==> src/rtl/cordic_vectoring.sv <==
// cordic_vectoring
//   Iterative vectoring-mode CORDIC: converts a signed Cartesian vector
//   (x_in, y_in) into angle = atan2(y_in, x_in) (Q3.13 radians) and the
//   gain-compensated magnitude. One shift-add datapath is reused for LENGTH
//   micro-rotations, then one cycle scales x by 1/K.
//
// Ports
//   clk        clock, all state on rising edge
//   rst        synchronous active-high reset (aborts any operation)
//   in_valid   x_in/y_in valid
//   in_ready   vector can be accepted (FSM in IDLE)
//   x_in,y_in  16-bit signed input vector
//   out_valid  angle/mag valid (FSM in DONE)
//   out_ready  consumer accepts result
//   angle      16-bit signed Q3.13 radians, [-pi, +pi]
//   mag        17-bit unsigned magnitude, same scale as inputs
module cordic_vectoring #(
  parameter int                LENGTH               = 14,
  parameter logic signed [15:0] ATAN_LUT [0:LENGTH-1] = '{
    16'sd6434, 16'sd3798, 16'sd2007, 16'sd1019, 16'sd511, 16'sd256, 16'sd128,
    16'sd64,   16'sd32,   16'sd16,   16'sd8,    16'sd4,   16'sd2,   16'sd1},
  parameter logic signed [15:0] HALF_PI              = 16'sd12868,
  parameter logic signed [15:0] GAIN                 = 16'sd19898
) (
  input  logic               clk,
  input  logic               rst,
  input  logic               in_valid,
  output logic               in_ready,
  input  logic signed [15:0] x_in,
  input  logic signed [15:0] y_in,
  output logic               out_valid,
  input  logic               out_ready,
  output logic signed [15:0] angle,
  output logic        [16:0] mag
);

  typedef enum logic [1:0] {IDLE, ITER, SCALE, DONE} state_t;

  localparam logic [3:0] LAST = 4'(LENGTH - 1);

  state_t             state_q, state_d;
  logic        [3:0]  i_q, i_d;
  logic signed [17:0] x_q, x_d, y_q, y_d;
  logic signed [15:0] z_q, z_d;
  logic               zero_q, zero_d;
  logic signed [15:0] angle_q, angle_d;
  logic        [16:0] mag_q, mag_d;

  // Sign-extend before any negation so -(-32768) is representable.
  logic signed [17:0] xe, ye;
  logic signed [17:0] xs, ys;
  logic signed [15:0] step;
  logic signed [33:0] prod;

  assign xe   = {{2{x_in[15]}}, x_in};
  assign ye   = {{2{y_in[15]}}, y_in};
  assign xs   = x_q >>> i_q;
  assign ys   = y_q >>> i_q;
  assign step = ATAN_LUT[i_q];
  assign prod = 34'(x_q) * 34'(GAIN);

  always_comb begin
    state_d = state_q;
    i_d     = i_q;
    x_d     = x_q;
    y_d     = y_q;
    z_d     = z_q;
    zero_d  = zero_q;
    angle_d = angle_q;
    mag_d   = mag_q;
    case (state_q)
      IDLE: begin
        if (in_valid) begin
          state_d = ITER;
          i_d     = '0;
          // (0,0) has no defined direction; the iterations would still
          // accumulate angle, so force the reported angle to zero.
          zero_d  = (x_in == 16'sd0) && (y_in == 16'sd0);
          // Pre-rotate left-half-plane vectors by -/+90 deg so the
          // iterations only ever have to cover [-pi/2, pi/2].
          if (!x_in[15]) begin
            x_d = xe;  y_d = ye;  z_d = '0;
          end else if (!y_in[15]) begin
            x_d = ye;  y_d = -xe; z_d = HALF_PI;
          end else begin
            x_d = -ye; y_d = xe;  z_d = -HALF_PI;
          end
        end
      end
      ITER: begin
        // Drive y toward zero; z accumulates the rotation undone.
        if (!y_q[17]) begin
          x_d = x_q + ys;
          y_d = y_q - xs;
          z_d = z_q + step;
        end else begin
          x_d = x_q - ys;
          y_d = y_q + xs;
          z_d = z_q - step;
        end
        i_d = i_q + 4'd1;
        if (i_q == LAST) state_d = SCALE;
      end
      SCALE: begin
        // x is non-negative here, so the truncated product fits 17 bits.
        mag_d   = 17'(prod >>> 15);
        angle_d = zero_q ? 16'sd0 : z_q;
        state_d = DONE;
      end
      DONE: begin
        if (out_ready) state_d = IDLE;
      end
      default: state_d = IDLE;
    endcase
  end

  always_ff @(posedge clk) begin
    if (rst) begin
      state_q <= IDLE;
      i_q     <= '0;
      x_q     <= '0;
      y_q     <= '0;
      z_q     <= '0;
      zero_q  <= 1'b0;
      angle_q <= '0;
      mag_q   <= '0;
    end else begin
      state_q <= state_d;
      i_q     <= i_d;
      x_q     <= x_d;
      y_q     <= y_d;
      z_q     <= z_d;
      zero_q  <= zero_d;
      angle_q <= angle_d;
      mag_q   <= mag_d;
    end
  end

  assign in_ready  = (state_q == IDLE);
  assign out_valid = (state_q == DONE);
  assign angle     = angle_q;
  assign mag       = mag_q;

endmodule

==> config.mk <==
export PLATFORM = asap7
export DESIGN_NAME = cordic_vectoring
export DESIGN_NICKNAME = d
export VERILOG_FILES = /design/src/rtl/cordic_vectoring.sv
export SDC_FILE = /design/constraint.sdc
export NUM_CORES = 1
export LEC_CHECK = 0
export BUFFER_PORTS_ARGS = -buffer_cell BUFx4_ASAP7_75t_R
export CORE_ASPECT_RATIO = 1.25
export CORE_MARGIN = 1.2
export CORE_UTILIZATION = 40
export CORNER = TC
export DETAILED_ROUTE_END_ITERATION = 6
export GPL_TIMING_DRIVEN = 0
export PLACE_DENSITY_LB_ADDON = 0.25
export SKIP_CTS_REPAIR_TIMING = 1
export SLEW_MARGIN = 10
export SYNTH_ARGS = -nofsm -noshare
export SYNTH_HDL_FRONTEND = slang
export SYNTH_SLANG_ARGS = --single-unit
==> constraint.sdc <==
# times in ps, capacitances in fF
create_clock -name clk -period 1732 [get_ports clk]
set_input_delay 346.4 -clock clk [delete_from_list [all_inputs] [get_ports clk]]
set_output_delay 346.4 -clock clk [all_outputs]
set_load 3 [all_outputs]
## Yosys cells after proc, flatten, opt, wreduce, memory -nomap -nowiden

Memories as Yosys holds them, arrays and structs flattened.
Index checks and enable logic that the tools add are counted.

- Reductions and logical operators: 8
- Equal/unequal tests: 7
- Bitwise operators: 1
- Mux-type cells: 24
- $mul: 1
- Shift operators: 2
- Magnitude comparators: 1
- Div/mod/pow operators: 0
- Add/subtract/negate cells: 9

Operators by type and width:

| kind | number |
|---|---|
| $mux W18 | 8 |
| $mux W16 | 7 |
| $pmux W18 S2 | 2 |
| $add A18 B18 Y18 | 2 |
| $neg A16 Y18 | 2 |
| $sshr A18 B4 Y18 | 2 |
| $sub A18 B18 Y18 | 2 |
| $logic_not A16 Y1 | 2 |
| $pmux W16 S2 | 1 |
| $mul A18 B15 Y31 const B | 1 |
| $add A16 B16 Y16 | 1 |
| $sub A16 B16 Y16 | 1 |
| $pmux W2 S4 | 1 |
| $pmux W4 S2 | 1 |
| $mux W2 | 3 |
| $ge A5 B5 Y1 const B | 1 |
| $not A4 Y5 | 1 |
| $add A4 B1 Y4 const B | 1 |
| $eq A2 B2 Y1 const B | 2 |
| $eq A4 B4 Y1 const B | 1 |
| $mux W4 | 1 |
| $ne A2 B2 Y1 const B | 2 |
| $reduce_and A2 Y1 | 2 |
| $reduce_and A3 Y1 | 1 |
| 5 further kinds | 5 |

- Memories: 1
- Word-level logic and storage cells: 62
- Bits in read-only memories: 256
- Bits in latches: 0
- Output and inout bits: 35
- Bits in registers: 92
- RAM bits: 0
- Bits of input ports: 36

Memories:

| memory | depth | bits a word | read ports | clocked after memory_dff | wr ports | RTL line | text |
|---|---|---|---|---|---|---|---|
| (name not given) | 16 | 16 | 1 | 0 | 0 | 59 | `assign step = ATAN_LUT[i_q];` |

## Longest topological paths before layout

Gate-level depths: netlist of the first run.

- Depth after elaboration: 7
- Gate-level depth with buffers: 28
- Depth with buffers taken out: 26

## Worst setup path before layout of the first run

Ideal clock, no wire load.

- Path type: flip-flop to flip-flop
- Start: register x_q[6]
- End: register mag_q[16] (netlist: mag[16])
- Period minus slack after synthesis: 923.1 ps
- Data required time: 1713.9 ps
- Arrival time: 905.0 ps
- Setup time: 18.1 ps
- Stages on the path, launching flop included: 28
- Path slack: 808.9 ps
- Buffers on the path: 2
- Cell sequence: DFFHQNx1 BUFx2 BUFx2 NOR2x1 FAx1 INVx1 FAx1 INVx1 FAx1 INVx1 FAx1 INVx1 FAx1 XNOR2x2 AO21x1 AO21x1 AO211x2 AO21x1 AO32x1 AO21x1 OA211x2 OA21x2 MAJx2 OA31x2 OA21x2 OR4x1 AO221x1 INVx1

- Word-level cells in the longest chain between the ends: 1

RTL lines:

| element | RTL line | text |
|---|---|---|
| start: declaration | 43 | `logic signed [17:0] x_q, x_d, y_q, y_d;` |
| start signal: assignment | 121 | `x_q <= '0;` |
| start signal: assignment | 130 | `x_q <= x_d;` |
| $mul A18 B15 Y31 | 60 | `assign prod = 34'(x_q) * 34'(GAIN);` |
| end signal: assignment | 135 | `mag_q <= mag_d;` |
| end: declaration | 47 | `logic [16:0] mag_q, mag_d;` |

Every way passes these cells.
A chain may end at the register's enable or synchronous reset.

## Worst setup path in the final report of the first run

- Start: register x_q[3]
- End: register mag_q[16] (netlist: mag[16])

Same word-level chain as after synthesis.

==> out/qor.txt, run 1 <==
Status = finished clean
Total GRT Usage = 11.4%
Die X = 24.2 um
Hold WC Path Type = flop to flop
Final Hold Slack = 60.1 ps
Crit-path max FO = 10
Worst slew pin tran = 249 ps
Worst reg-to-reg path cell count = 28
Final hold viol count = 0
FFs w/ async S/R, synth = 0%
Setup tns final = 0 ps
RSZ-0062 raised after global routing = no
CTS Buf Count = 9
Initial DRC Count = 469
Area Overhead vs Synth = 6.91%
Drt wl/cell = 2.94 um
Netlist cell types = 44
Setup crit start kind = flop
Io pins = 71
Cell area power density = 4510 nW/um^2
Number of max-cap violations = 0
Syn avg cell area = 0.115 sq um
R2R setup slack = 727 ps
YS warnings = 1
Lkg Pwr = 217 nW
Largest net degree at the start of global routing = 20
Slew headroom = 22.1%
Worst-Skew Late Latency = 62 ps
DRC = 0
Routed WL = 6870 um
Via density = 8.15
Crit path arrival time = 1056 ps
# rows = 100
Die Area = 715 sq um
Clock skew = 4.28 ps
CTS clock-pin slew for the worst setup and hold paths = 22 ps
Syn_nets = 2,199
Worst r2r src = x_q[3]
FF+latch count, synth = 92
Final design utilization = 43.2%
Vias = 19,100
Period utilization = 58.0%
R2R Path End = mag[16]
Cell count after synthesis = 2,056
CTS root buffer = BUFx8
Fillcell total = 3,004
Hold path startpoint = z_q[2]
Placer congestion estimate = 0.640
# diodes = 0
VDD IR-drop max = 5230 uV
Vias in the first global route = 17,300
Longest Clk Path Bufs = 2
Initial Util = 40.4%
Total power = 1.14 mW
WHS Endpoint = z_q[2]
CTS Sinks = 92
Post-Syn Area = 237 sq um
Post-DP HPWL = 5580 um
Hold Path Depth = 1
Fin nets = 2,279
CP max-delay cell = FAx1
First-pass GRT wire length = 10,100 um
Final Slew Violations = 0
First-pass DRT Iterations = 4
CORE AREA = 586 sq um
IO buf count = 69
CTS tree = built
Max incr delay on CP = 67 ps
Crit path kind = flop to flop
Layout cell share with drive strength beyond 1 = 45.9%
Final ANT Viol Nets = 0
Fmax = 0.995 GHz
Sequential area share after synthesis = 11.3%
# H-tree levels = 3
Die height = 29.6 um
Required time worst endpoint = 1783 ps
Ys flop type = DFFHQNx1
Final Setup Violations = 0
Min cycle time layout = 1005 ps
Crit. End Element = flop
GRT Residual Overflow = 0
registers in the layout, indices dropped and copies added (netlist names):
signal / cells
x_q: 18
y_q: 18
mag: 17
angle: 16
z_q: 16
i_q: 4
state_q: 2
zero_q: 1
area by class of cell:
cell class              count  area [sq um]  share of cell area [%]
clock buffers               9          1.57                   0.623
inverters                 250          11.0                    4.34
multi-input cells        1570           188                    74.3
flip-flops and latches     92          26.8                    10.6
well taps                 200          5.83                    2.31
repair buffers             69          7.04                    2.78
plain buffers             144          10.9                    4.31
clock inverters             7          1.91                   0.755
worst max-delay path: cells and delay by family, from the launching register on:
kind / cells / cell delay (ps)
AO/OA/AOI/OAI: 11 / 320
XOR/XNOR: 1 / 49
adder cells (fa/ha/maj): 6 / 284
buffers and inverters: 8 / 208
flip-flops: 1 / 51
AND/OR/NAND/NOR: 2 / 72
how the worst max path moves through the flow:
stage,startpoint,endpoint,slack [ps]
detailed placement,x_q[3],mag[16],722
finish,x_q[3],mag[16],727
CTS,x_q[3],mag[16],724
global route,x_q[3],mag[16],680
floorplan,x_q[6],mag[16],809
global placement,x_q[6],mag[16],727
cell usage after synthesis, drive strengths merged, types with 12 or more instances:
library cell | count | area share, %
OA31 | 13 | 1.2
INV | 250 | 4.6
AO32 | 12 | 0.59
FA | 107 | 9.2
XOR2 | 61 | 4.1
MAJ | 66 | 3.7
AOI21 | 39 | 1.9
OR3 | 90 | 3.3
AO221 | 24 | 1.5
AO21 | 145 | 5.4
AND2 | 90 | 3.3
OR4 | 12 | 0.52
AOI211 | 25 | 1.8
XNOR2 | 187 | 13
OR2 | 72 | 2.7
BUF | 144 | 4.6
DFFHQN | 92 | 11
OA211 | 128 | 6.3
OA21 | 125 | 5.4
NOR2 | 95 | 3.5
OAI21 | 32 | 1.6
NAND2 | 136 | 5.0
AND3 | 56 | 2.1
layer usage:
metal	GRT usage (%)	wire length, um	vias up
M3	26.3	3720	1214
M1	-	-	6849
M4	2.14	631	156
M6	0	0	0
M2	23.5	2300	10900
M5	2.76	222	4
M7	0	0	-
power by group:
group	internal, mW	switching, mW	leakage (nW)
combinational	0.515	0.495	193
sequential	0.0713	0.00609	20.5
clock	0.0212	0.0309	3.33
total	0.607	0.533	217
layout by cell type (no fill, tap or decap), drive strengths merged, types with 4 or more instances in the layout:
master and count:
AND2 90, AND3 56, AND4 9, AO21 145, AO22 4, AO221 24
AO32 12, AOI21 39, AOI211 25, AOI22 6, AOI221 4, BUF 222
CKINVDC 5, DFFHQN 92, FA 107, INV 252, MAJ 66, NAND2 136
NOR2 95, NOR3 5, OA21 125, OA211 128, OA22 7, OA31 13
OAI21 32, OAI22 4, OR2 72, OR3 90, OR4 12, XNOR2 187
XOR2 61
stage by stage:
step	setup slack [ps]	std cells	cell area (sq um)
2_1_floorplan	809	2056	237
3_3_place_gp	727	2325	249
3_5_place_dp	722	2325	249
4_1_cts	724	2341	253
5_1_grt	680	2341	253
6_report	727	2341	253
cells by family after synthesis:
family          after synthesis  synth area share (%)
compound gates              577                  28.1
xor+xnor                    248                  16.9
fa+ha+maj                   173                  12.9
buf+inv                     394                  9.24
flops                        92                  11.3
simple gates                572                  21.6
Power figures use the tool's default switching activity.
==> inputs of run 2 (changes only) <==
==> constraint.sdc (replaced) <==
# times in ps, capacitances in fF
create_clock -name clk -period 935 [get_ports clk]
set_input_delay 187 -clock clk [delete_from_list [all_inputs] [get_ports clk]]
set_output_delay 187 -clock clk [all_outputs]
set_load 3 [all_outputs]
==> run 2 against run 1 <==
  * Final cell count rose by 2.0%
  * Sequential power rose by 85%
  * Worst setup slack got worse by 710 ps
  * Critical path type unchanged
  * Worst hold slack got worse by 0.070 ps
  * Sequential cell count did not move
  * Sequential share of layout area fell by 0.24 points
  * Combinational power rose by 92%
==> out/qor.txt, run 2 (same netlist as run 1, synthesis figures left out) <==
Io pins = 71 (unchanged)
Crit path top cell by count = FAx1
# diodes = 0 (unchanged)
Crit-path max FO = 10 (unchanged)
Total power = 2.18 mW (was 1.14 mW)
Lkg Pwr = 228 nW (was 217 nW)
Status = finished clean (unchanged)
CTS Sinks = 92 (unchanged)
Largest net degree at the start of global routing = 20 (unchanged)
Drt wl/cell = 2.89 um (was 2.94 um)
CTS root buffer = BUFx8 (unchanged)
Area Overhead vs Synth = 9.45% (was 6.91%)
Worst reg-to-reg path cell count = 26 (was 28)
Power Internal = 1.18 mW (was 0.607 mW)
Worst slew pin tran = 252 ps (was 249 ps)
Initial Util = 40.4% (unchanged)
Post-DP HPWL = 5580 um (unchanged)
Die height = 29.6 um (unchanged)
CORE AREA = 586 sq um (unchanged)
Placed insts = 2,325 (unchanged)
CP max-delay cell = FAx1 (unchanged)
Required time worst endpoint = 986 ps (was 1783 ps)
Crit. End Element = flop (unchanged)
Hold Path Depth = 1 (unchanged)
RSZ-0062 raised after global routing = yes (was no)
Final Slew Violations = 0 (unchanged)
Clock skew = 4.59 ps (was 4.28 ps)
WL M4 = 646 um (was 631 um)
CTS tree = built (unchanged)
Slew headroom = 21.3% (was 22.1%)
Final Non-Filler Cells = 2,387 (was 2,341)
First-pass DRT Iterations = 4 (unchanged)
Die Area = 715 sq um (unchanged)
Crit path arrival time = 969 ps (was 1056 ps)
Psw = 1.00 mW (was 0.533 mW)
Fin nets = 2,325 (was 2,279)
Vias in the first global route = 17,300 (unchanged)
Routed WL = 6910 um (was 6870 um)
Clock share of power = 4.5% (was 4.6%)
GRT Residual Overflow = 0 (unchanged)
Vias = 19,300 (was 19,100)
Via density = 8.10 (was 8.15)
First-pass GRT wire length = 10,100 um (unchanged)
Period utilization = 98.2% (was 58.0%)
Commonest non-fill, non-tap cell in the layout = INVx1 (unchanged)
Final Setup Violations = 0 (unchanged)
Longest Clk Path Bufs = 2 (unchanged)
DRT M2 WL = 2290 um (was 2300 um)
CTS clock-pin slew for the worst setup and hold paths = 24 ps (was 22 ps)
Cell area power density = 8400 nW/um^2 (was 4510 nW/um^2)
Worst-Skew Late Latency = 62 ps (about the same)
VDD IR-drop max = 9750 uV (was 5230 uV)
Commonest non-fill, non-tap cells in the layout = INVx1 (245), XNOR2x2 (180), AO21x1 (145), NAND2x1 (136), OA211x2 (128) (was INVx1 (248), XNOR2x2 (180), AO21x1 (145), NAND2x1 (136), BUFx2 (135))
CTS Buf Count = 9 (unchanged)
DRC = 0 (unchanged)
IO buf count = 69 (unchanged)
Reg power frac = 6.6% (was 6.8%)
Initial DRC Count = 489 (was 469)
Max incr delay on CP = 66 ps (was 67 ps)
Hold WC Path Type = flop to flop (unchanged)
Placer congestion estimate = 0.640 (unchanged)
Die X = 24.2 um (unchanged)
# H-tree levels = 3 (unchanged)
Final hold viol count = 0 (unchanged)
Setup crit start kind = flop (unchanged)
Comb pwr share = 89.0% (was 88.6%)
Layout cell share with drive strength beyond 1 = 47.4% (was 45.9%)
Total GRT Usage = 11.4% (unchanged)
M3 WL post-DR = 3740 um (was 3720 um)
Switching portion of total power = 46.0% (was 46.7%)
Min cycle time layout = 918 ps (was 1005 ps)
Final ANT Viol Nets = 0 (unchanged)
# rows = 100 (unchanged)
Fmax = 1.09 GHz (was 0.995 GHz)
Crit path kind = flop to flop (unchanged)
Number of max-cap violations = 0 (unchanged)
==> run 2: power groups by stage <==
| stage | sequential [mW] | clock [mW] | combinational [mW] |
|---|---|---|---|
| global route | 0.144 | 0.101 | 2.02 |
| detailed placement | 0.148 | 0 | 1.88 |
| global placement | 0.148 | 0 | 1.86 |
| finish | 0.143 | 0.0969 | 1.94 |
| CTS | 0.143 | 0.0971 | 1.88 |
| floorplan | 0.146 | 0 | 1.72 |
==> run 2: metal layers <==
metal | global-route usage, % | up-vias | share of wire (%)
M1 | - | 6940 | -
M2 | 23.5 | 11000 | 33
M3 | 26.3 | 1248 | 54
M4 | 2.14 | 151 | 9.4
M5 | 2.76 | 2 | 3.2
M6 | 0 | 0 | 0.014
M7 | 0 | - | 0
==> run 2: worst paths after layout <==
check / start / end / slack, ps
worst max-delay path: x_q[9] / mag[16] / 17
worst min-delay path: z_q[2] / z_q[2] / 60
worst max register to register: x_q[9] / mag[16] / 17
worst min register to register: z_q[2] / z_q[2] / 60
==> run 2: layout make-up <==
type,instances,area [sq um]
repair buffers,116,11.1
plain buffers,143,12.5
inverters,250,11.0
clock inverters,7,1.91
flip-flops and latches,92,26.8
multi-input cells,1570,188
well taps,200,5.83
fillers,3016,327
clock buffers,9,1.57
==> run 2: worst max-delay path, delay by kind of cell (launching register included) <==
kind / cells / cell delay, ps
adders and majority gates: 5 / 260
buffers and inverters: 5 / 111
and+or+nand+nor: 5 / 129
DFF: 1 / 59
AOI/OAI and AO/OA: 10 / 300
xor gates and xnor gates: 1 / 42
==> run 2: per-stage QoR <==
| step | TNS (ps) | util (%) | setup WS, ps | instance area [sq um] | hold WS (ps) |
|---|---|---|---|---|---|
| 2_1_floorplan | 0 | - | 11.9 | 237 | 56.4 |
| 3_3_place_gp | -264 | 42.6 | -69.5 | 249 | 58.1 |
| 3_5_place_dp | -311 | 42.6 | -74.6 | 249 | 58.9 |
| 4_1_cts | -289 | 43.2 | -73.0 | 253 | 59.6 |
| 5_1_grt | -46.7 | 44.2 | -18.9 | 259 | 63.2 |
| 6_report | 0 | 44.2 | 17.0 | 259 | 60.0 |
